### src/rtl/decoder_arb_pkg.sv
// Shared types and the rotating-priority pick function for the round-robin
// arbiter that drives a one-hot decoded select.
package decoder_arb_pkg;

  localparam int N_REQ = 8;
  localparam int IDX_W = 3;

  typedef enum logic [1:0] {
    IDLE  = 2'd0,
    GRANT = 2'd1,
    GAP   = 2'd2
  } arb_state_t;

  typedef struct packed {
    logic             found;
    logic [IDX_W-1:0] idx;
  } pick_t;

  // First set request scanning from ptr upward, indices wrapping mod N_REQ.
  function automatic pick_t rr_pick(input logic [N_REQ-1:0] req,
                                    input logic [IDX_W-1:0] ptr);
    pick_t            res;
    logic [IDX_W-1:0] cand;
    res.found = 1'b0;
    res.idx   = {IDX_W{1'b0}};
    for (int i = 0; i < N_REQ; i++) begin
      cand = ptr + IDX_W'(i);
      if (!res.found && req[cand]) begin
        res.found = 1'b1;
        res.idx   = cand;
      end
    end
    return res;
  endfunction

endpackage

### src/rtl/onehot_dec3to8.sv
// 3-to-8 one-hot decoder with enable; output is all zeros when disabled.
module onehot_dec3to8 (
  input  logic [2:0] din,
  input  logic       en,
  output logic [7:0] dout
);

  assign dout = en ? (8'h01 << din) : 8'h00;

endmodule

### src/rtl/decoder_rr_arbiter.sv
// Round-robin arbiter for 8 requesters: registered grant index, one dead
// cycle between owners, and a bounded hold time with a timeout pulse.
module decoder_rr_arbiter
  import decoder_arb_pkg::*;
#(
  parameter int HOLD_MAX = 16
) (
  input  logic       clk,
  input  logic       rst_n,
  input  logic [7:0] req,
  input  logic       done,
  output logic [7:0] gnt,
  output logic [2:0] gnt_idx,
  output logic       gnt_valid,
  output logic       timeout
);

  localparam int HCNT_W = $clog2(HOLD_MAX + 1);

  arb_state_t       state_r, state_s;
  logic [IDX_W-1:0] ptr_r, ptr_s;
  logic [HCNT_W-1:0] hcnt_r, hcnt_s;
  logic [IDX_W-1:0] gnt_idx_r, gnt_idx_s;
  logic             gnt_valid_r, gnt_valid_s;
  logic             timeout_r, timeout_s;
  pick_t            pick_s;
  logic             hold_hit_s;
  logic             withdraw_s;

  // Next-state, pointer, hold counter and output-register inputs.
  always_comb begin
    state_s     = state_r;
    ptr_s       = ptr_r;
    hcnt_s      = hcnt_r;
    gnt_idx_s   = gnt_idx_r;
    gnt_valid_s = gnt_valid_r;
    timeout_s   = 1'b0;
    pick_s      = rr_pick(req, ptr_r);
    hold_hit_s  = (hcnt_r == HCNT_W'(HOLD_MAX - 1));
    withdraw_s  = ~req[gnt_idx_r];

    case (state_r)
      IDLE, GAP: begin
        if (pick_s.found) begin
          state_s     = GRANT;
          gnt_idx_s   = pick_s.idx;
          gnt_valid_s = 1'b1;
          hcnt_s      = {HCNT_W{1'b0}};
        end else begin
          state_s     = IDLE;
          gnt_valid_s = 1'b0;
        end
      end
      GRANT: begin
        if (done || withdraw_s || hold_hit_s) begin
          state_s     = GAP;
          gnt_valid_s = 1'b0;
          ptr_s       = gnt_idx_r + 3'd1;
          // Only a pure hold-limit release is reported as a timeout.
          timeout_s   = hold_hit_s & ~done & ~withdraw_s;
        end else begin
          hcnt_s = hcnt_r + HCNT_W'(1);
        end
      end
      default: begin
        state_s     = IDLE;
        gnt_valid_s = 1'b0;
      end
    endcase
  end

  // State and output registers with asynchronous reset.
  always_ff @(posedge clk or negedge rst_n) begin
    if (!rst_n) begin
      state_r     <= IDLE;
      ptr_r       <= {IDX_W{1'b0}};
      hcnt_r      <= {HCNT_W{1'b0}};
      gnt_idx_r   <= {IDX_W{1'b0}};
      gnt_valid_r <= 1'b0;
      timeout_r   <= 1'b0;
    end else begin
      state_r     <= state_s;
      ptr_r       <= ptr_s;
      hcnt_r      <= hcnt_s;
      gnt_idx_r   <= gnt_idx_s;
      gnt_valid_r <= gnt_valid_s;
      timeout_r   <= timeout_s;
    end
  end

  onehot_dec3to8 u_dec (
    .din  (gnt_idx_r),
    .en   (gnt_valid_r),
    .dout (gnt)
  );

  assign gnt_idx   = gnt_idx_r;
  assign gnt_valid = gnt_valid_r;
  assign timeout   = timeout_r;

endmodule

### config.mk
export PLATFORM = ihp-sg13g2
export DESIGN_NAME = decoder_rr_arbiter
export DESIGN_NICKNAME = d
export VERILOG_FILES = /design/src/rtl/decoder_arb_pkg.sv /design/src/rtl/onehot_dec3to8.sv /design/src/rtl/decoder_rr_arbiter.sv
export SDC_FILE = /design/constraint.sdc
export NUM_CORES = 1
export LEC_CHECK = 0
export ABC_AREA = 1
export BUFFER_PORTS_ARGS = -buffer_cell sg13g2_buf_2
export CAP_MARGIN = 40
export CORE_MARGIN = 24
export CORE_UTILIZATION = 35
export CTS_CLUSTER_DIAMETER = 80
export DETAILED_ROUTE_END_ITERATION = 12
export PLACE_DENSITY_LB_ADDON = 0.3
export SLEW_MARGIN = 30
export SYNTH_ARGS = -nofsm -noshare
export SYNTH_HDL_FRONTEND = slang
export SYNTH_HIERARCHICAL = 1
export SYNTH_SLANG_ARGS = --single-unit
### constraint.sdc
create_clock -name clk -period 1.9 [get_ports clk]
set_input_delay 0.095 -clock clk [delete_from_list [all_inputs] [get_ports clk]]
set_output_delay 0.095 -clock clk [all_outputs]
set_load 0.02 [all_outputs]
### ihp-sg13g2_excerpts/config.mk
# Excerpt of ihp-sg13g2/config.mk
# A value set with ?= is a default, which the design's own settings replace.
export DONT_USE_CELLS += \
sg13g2_lgcp_1 \
sg13g2_sighold \
sg13g2_slgcp_1 \
sg13g2_dfrbp_2
export MIN_ROUTING_LAYER    ?= Metal2
export MAX_ROUTING_LAYER    ?= Metal5
### ihp-sg13g2_excerpts/tech.lef
# Excerpt of ihp-sg13g2/lef/sg13g2_tech.lef
LAYER Metal2
  TYPE ROUTING ;
  DIRECTION VERTICAL ;
  PITCH 0.48 ;
  WIDTH 0.20 ;
END Metal2
LAYER Metal3
  TYPE ROUTING ;
  DIRECTION HORIZONTAL ;
  PITCH 0.42 ;
  WIDTH 0.20 ;
END Metal3
LAYER Metal4
  TYPE ROUTING ;
  DIRECTION VERTICAL ;
  PITCH 0.48 ;
  WIDTH 0.20 ;
END Metal4
LAYER Metal5
  TYPE ROUTING ;
  DIRECTION HORIZONTAL ;
  PITCH 0.42 ;
  WIDTH 0.20 ;
END Metal5
# Excerpt of ihp-sg13g2/lef/sg13g2_stdcell.lef
SITE CoreSite
  CLASS CORE ;
  SIZE 0.48 BY 3.78 ;
END CoreSite
### ihp-sg13g2_excerpts/setRC.tcl
# Excerpt of ihp-sg13g2/setRC.tcl
# Resistance in kohm and capacitance in pF, per um of wire. Final timing uses extracted values instead.
set_layer_rc -layer Metal2 -resistance 2.53519E-03 -capacitance 1.69121E-04
set_layer_rc -layer Metal3 -resistance 1.54329E-03 -capacitance 1.82832E-04
set_layer_rc -layer Metal4 -resistance 6.31424E-04 -capacitance 1.66454E-04
set_layer_rc -layer Metal5 -resistance 6.84051E-04 -capacitance 8.57431E-05
set_wire_rc -signal -resistance 2.07259E-03 -capacitance 1.73072E-04
set_wire_rc -clock -resistance 2.48603E-03 -capacitance 1.44812E-04
### ihp-sg13g2_excerpts/cells.lib
/* Parts of the Liberty data used for synthesis and timing (excerpt, values as in the source).
   Cells: for some kinds of gate, the type with the most total area after synthesis of the first
   run. Some cells of the worst setup path after synthesis of the first run are included. Delay
   tables are given for some arcs of that path. Other cells, attributes and tables are omitted. */
/* ihp-sg13g2/lib/sg13g2_stdcell_typ_1p20V_25C.lib */
library (sg13g2_stdcell_typ_1p20V_25C) {
  delay_model : table_lookup;
  capacitive_load_unit (1,pf);
  leakage_power_unit : "1pW";
  time_unit : "1ns";
  voltage_unit : "1V";
  nom_temperature : 25;
  nom_voltage : 1.2;
  operating_conditions (sg13g2_stdcell_typ_1p20V_25C) {
    process : 1;
    temperature : 25;
    voltage : 1.2;
  }
  lu_table_template (TIMING_DELAY_7x7ds1) {
    variable_1 : input_net_transition;
    variable_2 : total_output_net_capacitance;
  }
  cell (sg13g2_a21oi_1) {
    area : 9.072;
    cell_leakage_power : 114.477;
    pin (Y) {
      direction : "output";
      function : "!((A1*A2)+B1)";
    }
    pin (A1) {
      direction : "input";
      capacitance : 0.00301392;
    }
    pin (A2) {
      direction : "input";
      capacitance : 0.00304949;
    }
    pin (B1) {
      direction : "input";
      capacitance : 0.00287829;
    }
  }
  cell (sg13g2_dfrbpq_1) {
    area : 48.9888;
    cell_leakage_power : 510.516;
    pin (Q) {
      direction : "output";
      function : "IQ";
      timing () {
        related_pin : "CLK";
        timing_sense : non_unate;
        timing_type : rising_edge;
        cell_rise (TIMING_DELAY_7x7ds1) {
          index_1 ("0.0186, 0.0966, 0.174, 0.3294, 0.6408, 1.263, 2.5074");
          index_2 ("0.001, 0.0234, 0.039, 0.0648, 0.108, 0.18, 0.3");
          values ( \
            "0.156312, 0.221556, 0.264872, 0.336742, 0.456284, 0.655461, 0.98727", \
            "0.193883, 0.259702, 0.303134, 0.374646, 0.494267, 0.693571, 1.02603", \
            "0.219552, 0.28525, 0.328671, 0.400172, 0.519756, 0.718981, 1.05283", \
            "0.258003, 0.323679, 0.367198, 0.438686, 0.558207, 0.75734, 1.0894", \
            "0.313349, 0.378983, 0.422406, 0.494019, 0.613563, 0.812697, 1.14462", \
            "0.389671, 0.455303, 0.498808, 0.570266, 0.689911, 0.889149, 1.22102", \
            "0.492522, 0.55849, 0.601935, 0.673454, 0.793027, 0.992345, 1.32417" \
          );
        }
      }
    }
    pin (CLK) {
      direction : "input";
      capacitance : 0.00276968;
    }
    pin (D) {
      direction : "input";
      capacitance : 0.00141962;
    }
    pin (RESET_B) {
      direction : "input";
      capacitance : 0.00508666;
    }
    ff (IQ,IQN) {
      clear : "RESET_B'";
      clocked_on : "CLK";
      next_state : "D";
    }
  }
  cell (sg13g2_inv_1) {
    area : 5.4432;
    cell_leakage_power : 63.0032;
    pin (Y) {
      direction : "output";
      function : "!(A)";
    }
    pin (A) {
      direction : "input";
      capacitance : 0.00286745;
    }
  }
  cell (sg13g2_nand2_1) {
    area : 7.2576;
    cell_leakage_power : 81.2456;
    pin (Y) {
      direction : "output";
      function : "!(A*B)";
    }
    pin (A) {
      direction : "input";
      capacitance : 0.00288593;
    }
    pin (B) {
      direction : "input";
      capacitance : 0.00297812;
    }
  }
  cell (sg13g2_nor2_1) {
    area : 7.2576;
    cell_leakage_power : 82.9235;
    pin (Y) {
      direction : "output";
      function : "!(A+B)";
    }
    pin (A) {
      direction : "input";
      capacitance : 0.00304068;
    }
    pin (B) {
      direction : "input";
      capacitance : 0.00291906;
    }
  }
  cell (sg13g2_xnor2_1) {
    area : 14.5152;
    pin (Y) {
      direction : "output";
      function : "!(A^B)";
      timing () {
        related_pin : "B";
        timing_sense : non_unate;
        timing_type : combinational;
        cell_rise (TIMING_DELAY_7x7ds1) {
          index_1 ("0.0186, 0.0966, 0.174, 0.3294, 0.6408, 1.263, 2.5074");
          index_2 ("0.001, 0.0234, 0.039, 0.0648, 0.108, 0.18, 0.3");
          values ( \
            "0.04714, 0.18021, 0.270233, 0.418857, 0.667403, 1.08137, 1.77114", \
            "0.0754391, 0.216223, 0.306536, 0.455278, 0.70431, 1.11826, 1.80917", \
            "0.0931871, 0.250497, 0.341779, 0.490536, 0.739384, 1.15429, 1.84316", \
            "0.117208, 0.310498, 0.410206, 0.56315, 0.812356, 1.22616, 1.91621", \
            "0.149833, 0.402467, 0.524303, 0.697577, 0.959387, 1.37655, 2.06584", \
            "0.191337, 0.52849, 0.685582, 0.903255, 1.20989, 1.66133, 2.36013", \
            "0.243792, 0.692733, 0.905899, 1.19166, 1.58563, 2.13011, 2.91259" \
          );
        }
      }
    }
    pin (A) {
      direction : "input";
      capacitance : 0.00562179;
    }
    pin (B) {
      direction : "input";
      capacitance : 0.00508831;
    }
  }
}
# Use of the excerpt's cells after synthesis of the first run
synth_cells_by_type:
  columns: ["cell_type", "n", "total_area_um2"]
  rows:
  - ["dfrbpq_1", 14, 685.8]
  - ["nand2_1", 60, 435.5]
  - ["nor2_1", 25, 181.4]
  - ["inv_1", 30, 163.3]
  - ["a21oi_1", 12, 108.9]
  - ["xnor2_1", 5, 72.6]
  - ["types not in the excerpt (19)", 80, 821.9]
  - ["total", 226, 2469.4]

# Worst setup path after synthesis of the first run, arc by arc
# Ideal clock, no wire load.
synth_path_start:
  kind: "register to register"
  launch_clock_arrival_ns: 0.0000
synth_arcs:
  columns: ["cell_type", "arc", "edges", "input_transition_ns", "load_cap_pF", "arc_delay_ns", "t_out_ns"]
  rows:
  - ["dfrbpq_1", "CLK->Q", "rise->rise", 0.0000, 0.0204, 0.2038, 0.2038]
  - ["buf_16", "A->X", "rise->rise", 0.0917, 0.0353, 0.0982, 0.3020]
  - ["xnor2_1", "B->Y", "rise->rise", 0.0261, 0.0155, 0.1364, 0.4383]
  - ["nand2_1", "B->Y", "rise->fall", 0.1589, 0.0054, 0.0945, 0.5328]
  - ["nand3_1", "B->Y", "fall->rise", 0.0589, 0.0086, 0.0681, 0.6010]
  - ["nand2_2", "A->Y", "rise->fall", 0.0615, 0.0111, 0.0641, 0.6650]
  - ["nor2_2", "B->Y", "fall->rise", 0.0522, 0.0089, 0.0661, 0.7311]
  - ["nand3_1", "A->Y", "rise->fall", 0.0600, 0.0114, 0.1235, 0.8546]
  - ["nor3_2", "C->Y", "fall->rise", 0.1208, 0.0060, 0.0978, 0.9524]
  - ["nand3b_1", "B->Y", "rise->fall", 0.0891, 0.0055, 0.1076, 1.0600]
  - ["nand2_2", "A->Y", "fall->rise", 0.0787, 0.0206, 0.0710, 1.1310]
  - ["nand2_2", "A->Y", "rise->fall", 0.0612, 0.0242, 0.0959, 1.2269]
  - ["inv_4", "A->Y", "fall->rise", 0.0876, 0.0122, 0.0406, 1.2676]
  - ["nand2_1", "A->Y", "rise->fall", 0.0324, 0.0031, 0.0434, 1.3110]
  - ["o21ai_1", "B1->Y", "fall->rise", 0.0335, 0.0014, 0.0322, 1.3432]
synth_path_end:
  arrival_time_ns: 1.3432
  t_required_ns: 1.7732
  setup_slack_ns: 0.4300

==> results.py, run 1 <==
metrics = {
    "run_status": {
        "result_of_the_run": "complete, no violations",
    },
    "sta": {
        "tightest_slew_ns": 0.224,
        "number_of_max_fanout_violations_in_the_final_report": 0,
        "final-max-slew-violation-count": 0,
        "finalSetupViolations": 0,
        "finalClockSkew_ns": 0.00252,
        "fin_tns_setup_ns": 0,
        "maxSlewHeadroom_pct": 91.1,
        "timing.final.hold_violations": 0,
        "achievable-frequency_ghz": 0.592,
        "post-route-period-util_pct": 88.8,
        "period_minus_slack_ns": 1.69,
        "grt_setup_unrepaired": "false",
        "layout_setup_ws_ns": 0.212,
    },
    "finish": {
        "antenna-diode-count": 0,
        "post_route_cells_drive_above_1_share_pct": 17.1,
        "fill_count": 454,
        "layout.cells.most_common_list": "60 x sg13g2_nand2_1, 29 x sg13g2_inv_1, 28 x sg13g2_nand3_1, 25 x sg13g2_nor2_1, 23 x sg13g2_buf_2",
        "layout.cells.most_common": "sg13g2_nand2_1",
        "layout.nets": 270,
        "syn2layout_area_growth_pct": 9.99,
    },
    "synth": {
        "synthXorXnorAreaFrac_pct": 3.53,
        "synthDominantCellAreaShare_pct": 27.8,
        "synth-compound-area-share_pct": 8.52,
        "yosys_register_bits": 14,
        "dominant_combinational_cell_family_by_area_after_synthesis": "simple AND/OR/NAND/NOR gates",
        "netlist_top_cells_area": "sg13g2_dfrbpq_1 28%, sg13g2_nand2_1 18%, sg13g2_nand3_1 10%",
        "yosys.area_share.simple_pct": 48.8,
        "netlist_instances": 226,
        "synth.avg_cell_area_um2": 10.9,
        "synth.yosys.warnings": 4,
        "yosys.area.top_type": "sg13g2_dfrbpq_1",
        "syn-num-nets": 237,
        "yosysSeqAreaShare_pct": 27.8,
        "post_synth_instance_area_um2": 2470,
        "yosys-mux-area-fraction_pct": 0,
        "synth-main-ff-cell": "sg13g2_dfrbpq_1",
        "synthDistinctLibCells": 25,
    },
    "floorplanning": {
        "die_area_um2": 17400,
        "die_x_um": 132,
        "well_tap_count": 0,
        "core_region_area_um2": 6630,
        "pin_count": 24,
        "row_count": 21,
        "fp.dieH_um": 132,
        "start_util_pct": 37.2,
    },
    "placement": {
        "place.detailed.hpwl_mm": 4.15,
        "gpl.final_weighted_congestion": 0.524,
        "buffer_ports.inserted": 23,
        "dp_worst_setup_slack_ns": 0.208,
    },
    "min_path": {
        "worstHoldPathCells": 3,
        "timing.hold.worst.start": "done",
        "worstHoldPathType": "primary input to flop",
    },
    "clock_network": {
        "cts.sink_count": 14,
        "cts_inserted_buffers": 3,
        "cts_max_path_buffers": 2,
        "clock-root-buffer": "sg13g2_buf_4",
        "clock_tree_from_tritoncts": "done",
        "worstSkewPairLatency_ns": 0.17,
        "cts-hold-fix-buffers": 0,
        "htree_levels": 1,
        "path_clk_slew_ns": 0.05,
    },
    "global_route": {
        "first_global_vias": 1433,
        "globalRouteOverflowTotal": 0,
        "grt_first_pass_wirelength_mm": 7.76,
        "grt_max_degree": 9,
        "antenna_found_initial": 0,
        "grt_usage_pct": 3.77,
    },
    "routing": {
        "antenna_violating_nets_post_route": 0,
        "wl_per_cell_um": 18.9,
        "route.vias.total": 1419,
        "detail_route.vias_per_cell": 5.52,
        "wl_mm": 4.86,
        "first_pass_iters": 4,
        "drcViolationCount": 0,
        "detail_route.iter0.violations": 81,
    },
    "critical_path": {
        "critical_path.top_delay_family": "simple AND/OR/NAND/NOR gates",
        "r2r_end": "hcnt_r[1]",
        "number_of_stages_on_the_worst_setup_path": 14,
        "max_stage_delay_ns": 0.23,
        "depth_of_the_worst_register_to_register_path": 14,
        "worst-setup-path-type": "flop to flop",
        "crit_end": "hcnt_r[1]",
        "crit_fanout": 7,
        "worstSetupStartpointType": "flop",
        "worstPathBufferInverterCount": 3,
        "regToRegSetupSlack_ns": 0.21,
        "end_kind": "flop",
        "timing.critical_path.arrival_ns": 1.74,
        "cp_slowest_cell": "sg13g2_dfrbpq_1",
        "crit_required_ns": 1.95,
        "worstSetupStartpoint": "ptr_r[1]",
        "critPathMostFrequentCell": "sg13g2_nand3_1",
        "r2r-start": "ptr_r[1]",
        "cp_cell_sequence": "buf_1 > inv_2 > nand3_1 > nand3_1 > nand2_1 > nor2_2 > nand3_1 > nor3_2 > nand3b_1 > nand2_2 > nand2_2 > inv_4 > nand2_1 > o21ai_1",
    },
    "job": {
        "count_of_maximum_capacitance_violations": 0,
    },
}
[logic make-up (layout without fill, tap and decap cells)]
family	after synthesis	after routing
AO/OA/AOI/OAI	23	23
XOR/XNOR	6	6
buffers and inverters	39	70
flip-flops	14	14
AND/OR/NAND/NOR	144	144
[tightest hold or removal path: cells and delay by family]
| family | cells | cell delay, ns |
|---|---|---|
| buf+inv | 1 | 0.05 |
| simple gates | 2 | 0.12 |
[what timing repair did]
action	CTS	global route
gates resized for setup	0	2
setup endpoints to repair	0	4
setup buffers	0	2
[stage by stage]
step	util [%]	hold WS (ns)	instance area (µm²)	instances
2_1_floorplan	-	0.192	2470	226
3_3_place_gp	40.0	0.279	2650	252
3_5_place_dp	40.0	0.274	2650	252
4_1_cts	40.7	0.135	2700	255
5_1_grt	41.0	0.151	2720	257
6_report	41.0	0.134	2720	257
[state kept, by name (all words and copies together) (netlist names)]
| register | cells |
|---|---|
| ptr_r | 3 |
| hcnt_r | 5 |
| state_r | 2 |
| timeout | 1 |
| gnt_idx | 3 |
[final cells by class]
cell class	count	area [µm²]	share of cell area [%]
clock buffer	3	43.5	1.60
multi-input combinational	173	1500	55.3
sequential	14	688	25.3
inverter	35	209	7.68
timing repair buffer	32	274	10.1
[synth_stat cells (3+ instances only)]
| cell | count |
|---|---|
| sg13g2_nand3b_1 | 3 |
| sg13g2_nand4_1 | 3 |
| sg13g2_xnor2_1 | 5 |
| sg13g2_and3_1 | 3 |
| sg13g2_inv_2 | 3 |
| sg13g2_a21oi_1 | 12 |
| sg13g2_o21ai_1 | 10 |
| sg13g2_dfrbpq_1 | 14 |
| sg13g2_nand2_2 | 8 |
| sg13g2_nand2_1 | 60 |
| sg13g2_nor2_1 | 25 |
| sg13g2_nand2b_1 | 7 |
| sg13g2_nand3_1 | 28 |
| sg13g2_inv_1 | 30 |
[layer usage]
| metal | global-route usage (%) | vias to the layer above | wire length [µm] |
|---|---|---|---|
| Metal5 | 0 | - | 0 |
| Metal1 | - | 788 | - |
| Metal2 | 8.02 | 608 | 2270 |
| Metal4 | 0 | 0 | 81 |
| Metal3 | 7.13 | 23 | 2510 |
[worst min path at each step]
stage | endpoint | slack, ns
after floorplan | gnt_idx[0] | 0.19
after global placement | hcnt_r[4] | 0.28
after detailed placement | hcnt_r[4] | 0.27
after CTS | timeout | 0.14
after global routing | ptr_r[0] | 0.15
final | timeout | 0.13
Power of run 1 is not shown: default switching activity piles up to over one toggle a cycle in this logic, so the estimate is an artifact.
==> run 2: changes to the inputs <==
Settings changed: CELL_PAD_IN_SITES_DETAIL_PLACEMENT from default to 1, CELL_PAD_IN_SITES_GLOBAL_PLACEMENT from default to 1.
==> results.py, run 2 (same netlist as run 1, synthesis figures left out) <==
metrics = {
    "critical_path": {
        "worstSetupStartpointType": "flop",
        "cp_cell_sequence": "inv_1 > xnor2_1 > inv_1 > nor2_1 > nor2_1 > nand3_1 > nor3_2 > nand3b_1 > nand2_2 > nand2_2 > inv_4 > nand2_1 > o21ai_1",
        "cp_slowest_cell": "sg13g2_dfrbpq_1",
        "crit_required_ns": 1.96,
        "max_stage_delay_ns": 0.28,
        "timing.critical_path.arrival_ns": 1.76,
        "end_kind": "flop",
        "regToRegSetupSlack_ns": 0.19,
        "worst-setup-path-type": "flop to flop",
        "crit_fanout": 6,
    },
    "clock_network": {
        "clock-root-buffer": "sg13g2_buf_4",
        "cts_max_path_buffers": 2,
        "path_clk_slew_ns": 0.05,
        "cts_inserted_buffers": 3,
        "clock_tree_from_tritoncts": "done",
        "worstSkewPairLatency_ns": 0.18,
        "htree_levels": 1,
        "cts.sink_count": 14,
    },
    "sta": {
        "finalClockSkew_ns": 0.00495,
        "post-route-period-util_pct": 89.7,
        "layout_setup_ws_ns": 0.195,
        "period_minus_slack_ns": 1.71,
        "number_of_max_fanout_violations_in_the_final_report": 0,
        "grt_setup_unrepaired": "false",
        "achievable-frequency_ghz": 0.586,
        "timing.final.hold_violations": 0,
        "hold_ws_ns": 0.124,
        "maxSlewHeadroom_pct": 90.6,
        "final-max-slew-violation-count": 0,
        "finalSetupViolations": 0,
        "tightest_slew_ns": 0.235,
        "fin_tns_setup_ns": 0,
    },
    "finish": {
        "layout.cells.most_common_list": "59 x sg13g2_nand2_1, 30 x sg13g2_inv_1, 28 x sg13g2_nand3_1, 25 x sg13g2_nor2_1, 25 x sg13g2_buf_2",
        "syn2layout_area_growth_pct": 11.5,
        "registers.top_by_ff_count": "hcnt_r",
        "post_route_cells_drive_above_1_share_pct": 18.0,
        "final_cell_count_no_fill": 261,
        "layout.nets": 274,
        "largest_register_ffs": 5,
        "antenna-diode-count": 0,
        "layout.cells.most_common": "sg13g2_nand2_1",
    },
    "min_path": {
        "worstHoldPathType": "primary input to flop",
    },
    "global_route": {
        "antenna_found_initial": 0,
        "grt_first_pass_wirelength_mm": 9.07,
        "grt_usage_pct": 4.47,
        "first_global_vias": 1530,
        "globalRouteOverflowTotal": 0,
        "grt_max_degree": 9,
    },
    "floorplanning": {
        "row_count": 21,
        "start_util_pct": 37.2,
        "core_region_area_um2": 6630,
        "pin_count": 24,
        "well_tap_count": 0,
        "die_area_um2": 17400,
        "fp.dieH_um": 132,
        "die_x_um": 132,
    },
    "routing": {
        "wl_per_cell_um": 21.8,
        "antenna_violating_nets_post_route": 0,
        "detail_route.iter0.violations": 46,
        "first_pass_iters": 4,
        "route.vias.total": 1461,
        "wl_mm": 5.70,
        "detail_route.vias_per_cell": 5.60,
        "drcViolationCount": 0,
    },
    "placement": {
        "placed_cells": 253,
        "place.detailed.hpwl_mm": 4.87,
        "dp_worst_setup_slack_ns": 0.172,
        "buffer_ports.inserted": 23,
        "gpl.final_weighted_congestion": 0.525,
    },
    "job": {
        "count_of_maximum_capacitance_violations": 0,
    },
    "run_status": {
        "result_of_the_run": "complete, no violations",
    },
}
run 2: layout make-up:
class / count / area (µm²)
flip-flops and latches: 14 / 689
multi-input cells: 173 / 1510
inverters: 35 / 207
clock buffers: 3 / 43.5
fillers: 542 / 3880
repair buffers: 36 / 307
run 2: path summary, 6_finish.rpt:
check                          start         to  cells after the start
min                             done    timeout                      3
min in group asynchronous      rst_n   ptr_r[2]                      1
max                         ptr_r[2]  hcnt_r[1]                     13
max in group asynchronous      rst_n    timeout                      2
max reg2reg                 ptr_r[2]  hcnt_r[1]                     13
min reg2reg                hcnt_r[4]  hcnt_r[4]                      2
run 2: stage by stage:
stage / utilization [%] / area (µm²)
2_1_floorplan: - / 2470
3_5_place_dp: 40.2 / 2660
5_1_grt: 41.5 / 2750
4_1_cts: 40.8 / 2710
6_report: 41.5 / 2750
3_3_place_gp: 40.2 / 2660
run 2: repair_timing:
| action | 4_1_cts | 5_1_grt |
|---|---|---|
| setup buffers | 0 | 5 |
| setup endpoints to repair | 0 | 6 |
| resized for setup | 0 | 4 |
| hold buffers | 0 | 0 |
run 2: critical path, delay by kind of cell (launching register included):
kind | cells | cell delay (ns)
simple gates | 8 | 0.81
flops | 1 | 0.28
compound gates | 1 | 0.04
buf+inv | 3 | 0.27
xor+xnor | 1 | 0.18
run 2: metal layers:
layer | GRT usage [%] | wire [µm]
Metal5 | 0 | 0
Metal4 | 0 | 85
Metal3 | 7.64 | 2710
Metal2 | 10.5 | 2910
Power of run 2 is left out for the same reason.
==> run 3: changes to the inputs <==
Settings changed: SETUP_SLACK_MARGIN from default to 0.5, SLEW_MARGIN 30 to 20.
==> results.py, run 3 (same netlist as run 1, synthesis figures left out) <==
metrics = {
    "sta": {
        "tightest_slew_ns": 0.258,
        "period_minus_slack_ns": 1.76,
        "number_of_max_fanout_violations_in_the_final_report": 0,
        "final-max-slew-violation-count": 0,
        "fin_tns_setup_ns": 0,
        "achievable-frequency_ghz": 0.567,
        "finalClockSkew_ns": 0.000313,
        "maxSlewHeadroom_pct": 89.7,
        "timing.final.hold_violations": 0,
        "post-route-period-util_pct": 92.8,
        "grt_setup_unrepaired": "true",
        "finalSetupViolations": 0,
    },
    "critical_path": {
        "cp_cell_sequence": "buf_8 > nor2_2 > nor2_2 > nand2_2 > nand3_1 > nand2_2 > nor2_2 > nand3_1 > nor3_2 > buf_1 > nand3_1 > nand2_1 > nand2_1 > nand2_2 > nand2_2 > nand2_2",
        "regToRegSetupSlack_ns": 0.14,
        "max_stage_delay_ns": 0.24,
        "worstPathBufferInverterCount": 2,
        "critPathMostFrequentCell": "sg13g2_nand2_2",
        "worstSetupStartpointType": "flop",
        "crit_fanout": 6,
        "worst-setup-path-type": "flop to flop",
        "critical_path.top_delay_family": "simple AND/OR/NAND/NOR gates",
        "cp_slowest_cell": "sg13g2_dfrbpq_2",
        "timing.critical_path.arrival_ns": 1.82,
        "end_kind": "flop",
        "crit_required_ns": 1.96,
    },
    "floorplanning": {
        "pin_count": 24,
        "well_tap_count": 0,
        "fp.dieH_um": 132,
        "die_area_um2": 17400,
        "die_x_um": 132,
        "core_region_area_um2": 6630,
        "start_util_pct": 37.2,
        "row_count": 21,
    },
    "finish": {
        "registers.top_by_ff_count": "hcnt_r",
        "layout.cells.most_common_list": "43 x sg13g2_nand2_1, 43 x sg13g2_buf_1, 28 x sg13g2_inv_1, 28 x sg13g2_nand3_1, 28 x sg13g2_buf_2",
        "post_route_cells_drive_above_1_share_pct": 27.5,
        "layout.nets": 314,
        "antenna-diode-count": 0,
        "syn2layout_area_growth_pct": 31.6,
        "largest_register_ffs": 5,
        "fill_count": 539,
    },
    "routing": {
        "detail_route.iter0.violations": 121,
        "antenna_violating_nets_post_route": 0,
        "detail_route.wirelength.metal2_mm": 3.90,
        "detail_route.vias_per_cell": 5.96,
        "metal4_wirelength_um": 596,
        "wl_mm": 7.86,
        "dr_wl_metal3_mm": 3.37,
        "first_pass_iters": 4,
        "route.vias.total": 1799,
        "drcViolationCount": 0,
        "wl_per_cell_um": 26.0,
    },
    "run_status": {
        "result_of_the_run": "complete, no violations",
    },
    "clock_network": {
        "cts_inserted_buffers": 3,
        "clock_tree_from_tritoncts": "done",
        "worstSkewPairLatency_ns": 0.18,
        "path_clk_slew_ns": 0.05,
        "clock-root-buffer": "sg13g2_buf_4",
        "cts_max_path_buffers": 2,
        "cts.sink_count": 14,
        "cts-hold-fix-buffers": 0,
        "htree_levels": 1,
    },
    "global_route": {
        "first_global_vias": 1723,
        "globalRouteOverflowTotal": 0,
        "antenna_found_initial": 0,
        "grt_usage_pct": 5.27,
        "grt_first_pass_wirelength_mm": 10.7,
        "grt_max_degree": 9,
    },
    "min_path": {
        "worstHoldPathType": "primary input to flop",
    },
    "placement": {
        "place.detailed.hpwl_mm": 4.76,
        "buffer_ports.inserted": 23,
        "gpl.final_weighted_congestion": 0.537,
    },
    "job": {
        "count_of_maximum_capacitance_violations": 0,
    },
}
run 3: cell types whose count changed in the layout (fill, tap and decap cells not counted), sizes merged:
cell  delta
buf     +41
run 3: final timing paths:
check	start	end	cells past startpoint
max	ptr_r[1]	gnt_idx[1]	16
min	done	timeout	3
max reg2reg	ptr_r[1]	gnt_idx[1]	16
min reg2reg	hcnt_r[4]	hcnt_r[4]	2
max in group asynchronous	rst_n	state_r[1]	2
min in group asynchronous	rst_n	hcnt_r[3]	1
run 3: stage by stage:
stage	util, %	hold WS [ns]	setup WS (ns)	instances	instance area [µm²]
floorplan	-	0.192	0.436	226	2480
global placement	40.1	0.270	0.166	252	2660
detailed placement	40.1	0.266	0.101	252	2660
CTS	46.4	0.115	0.364	291	3080
global route	49.0	0.118	0.0258	302	3250
finish	49.0	0.112	0.136	302	3250
run 3: cell type report:
type | count | area [µm²] | area share [%]
clock buffers | 4 | 50.8 | 1.56
flip-flops and latches | 14 | 689 | 21.2
multi-input cells | 173 | 1600 | 49.4
inverters | 35 | 214 | 6.59
repair buffers | 76 | 691 | 21.3
run 3: what timing repair did:
| item | in CTS | in global routing |
|---|---|---|
| resized for setup | 29 | 13 |
| setup buffers | 35 | 11 |
| pin swaps | 17 | 16 |
| endpoints found under the hold margin | 0 | 0 |
| endpoints found under the setup margin | 9 | 10 |
run 3: layer usage:
layer   up-vias  track usage [%]  share of wire (%)
Metal5        -                0                  0
Metal4        0            0.132                7.6
Metal3       83             8.10                 43
Metal2      841             13.5                 50
Metal1      875                -                  -
run 3: worst reg2reg max path: stages (launching register included):
cell and delay, ns:
sg13g2_dfrbpq_2 0.24, sg13g2_buf_8 0.10, sg13g2_nor2_2 0.04, sg13g2_nor2_2 0.15
sg13g2_nand2_2 0.11, sg13g2_nand3_1 0.09, sg13g2_nand2_2 0.08, sg13g2_nor2_2 0.07
sg13g2_nand3_1 0.15, sg13g2_nor3_2 0.12, sg13g2_buf_1 0.10, sg13g2_nand3_1 0.09
sg13g2_nand2_1 0.07, sg13g2_nand2_1 0.09, sg13g2_nand2_2 0.05, sg13g2_nand2_2 0.05
sg13g2_nand2_2 0.04
Power of run 3 is left out for the same reason.
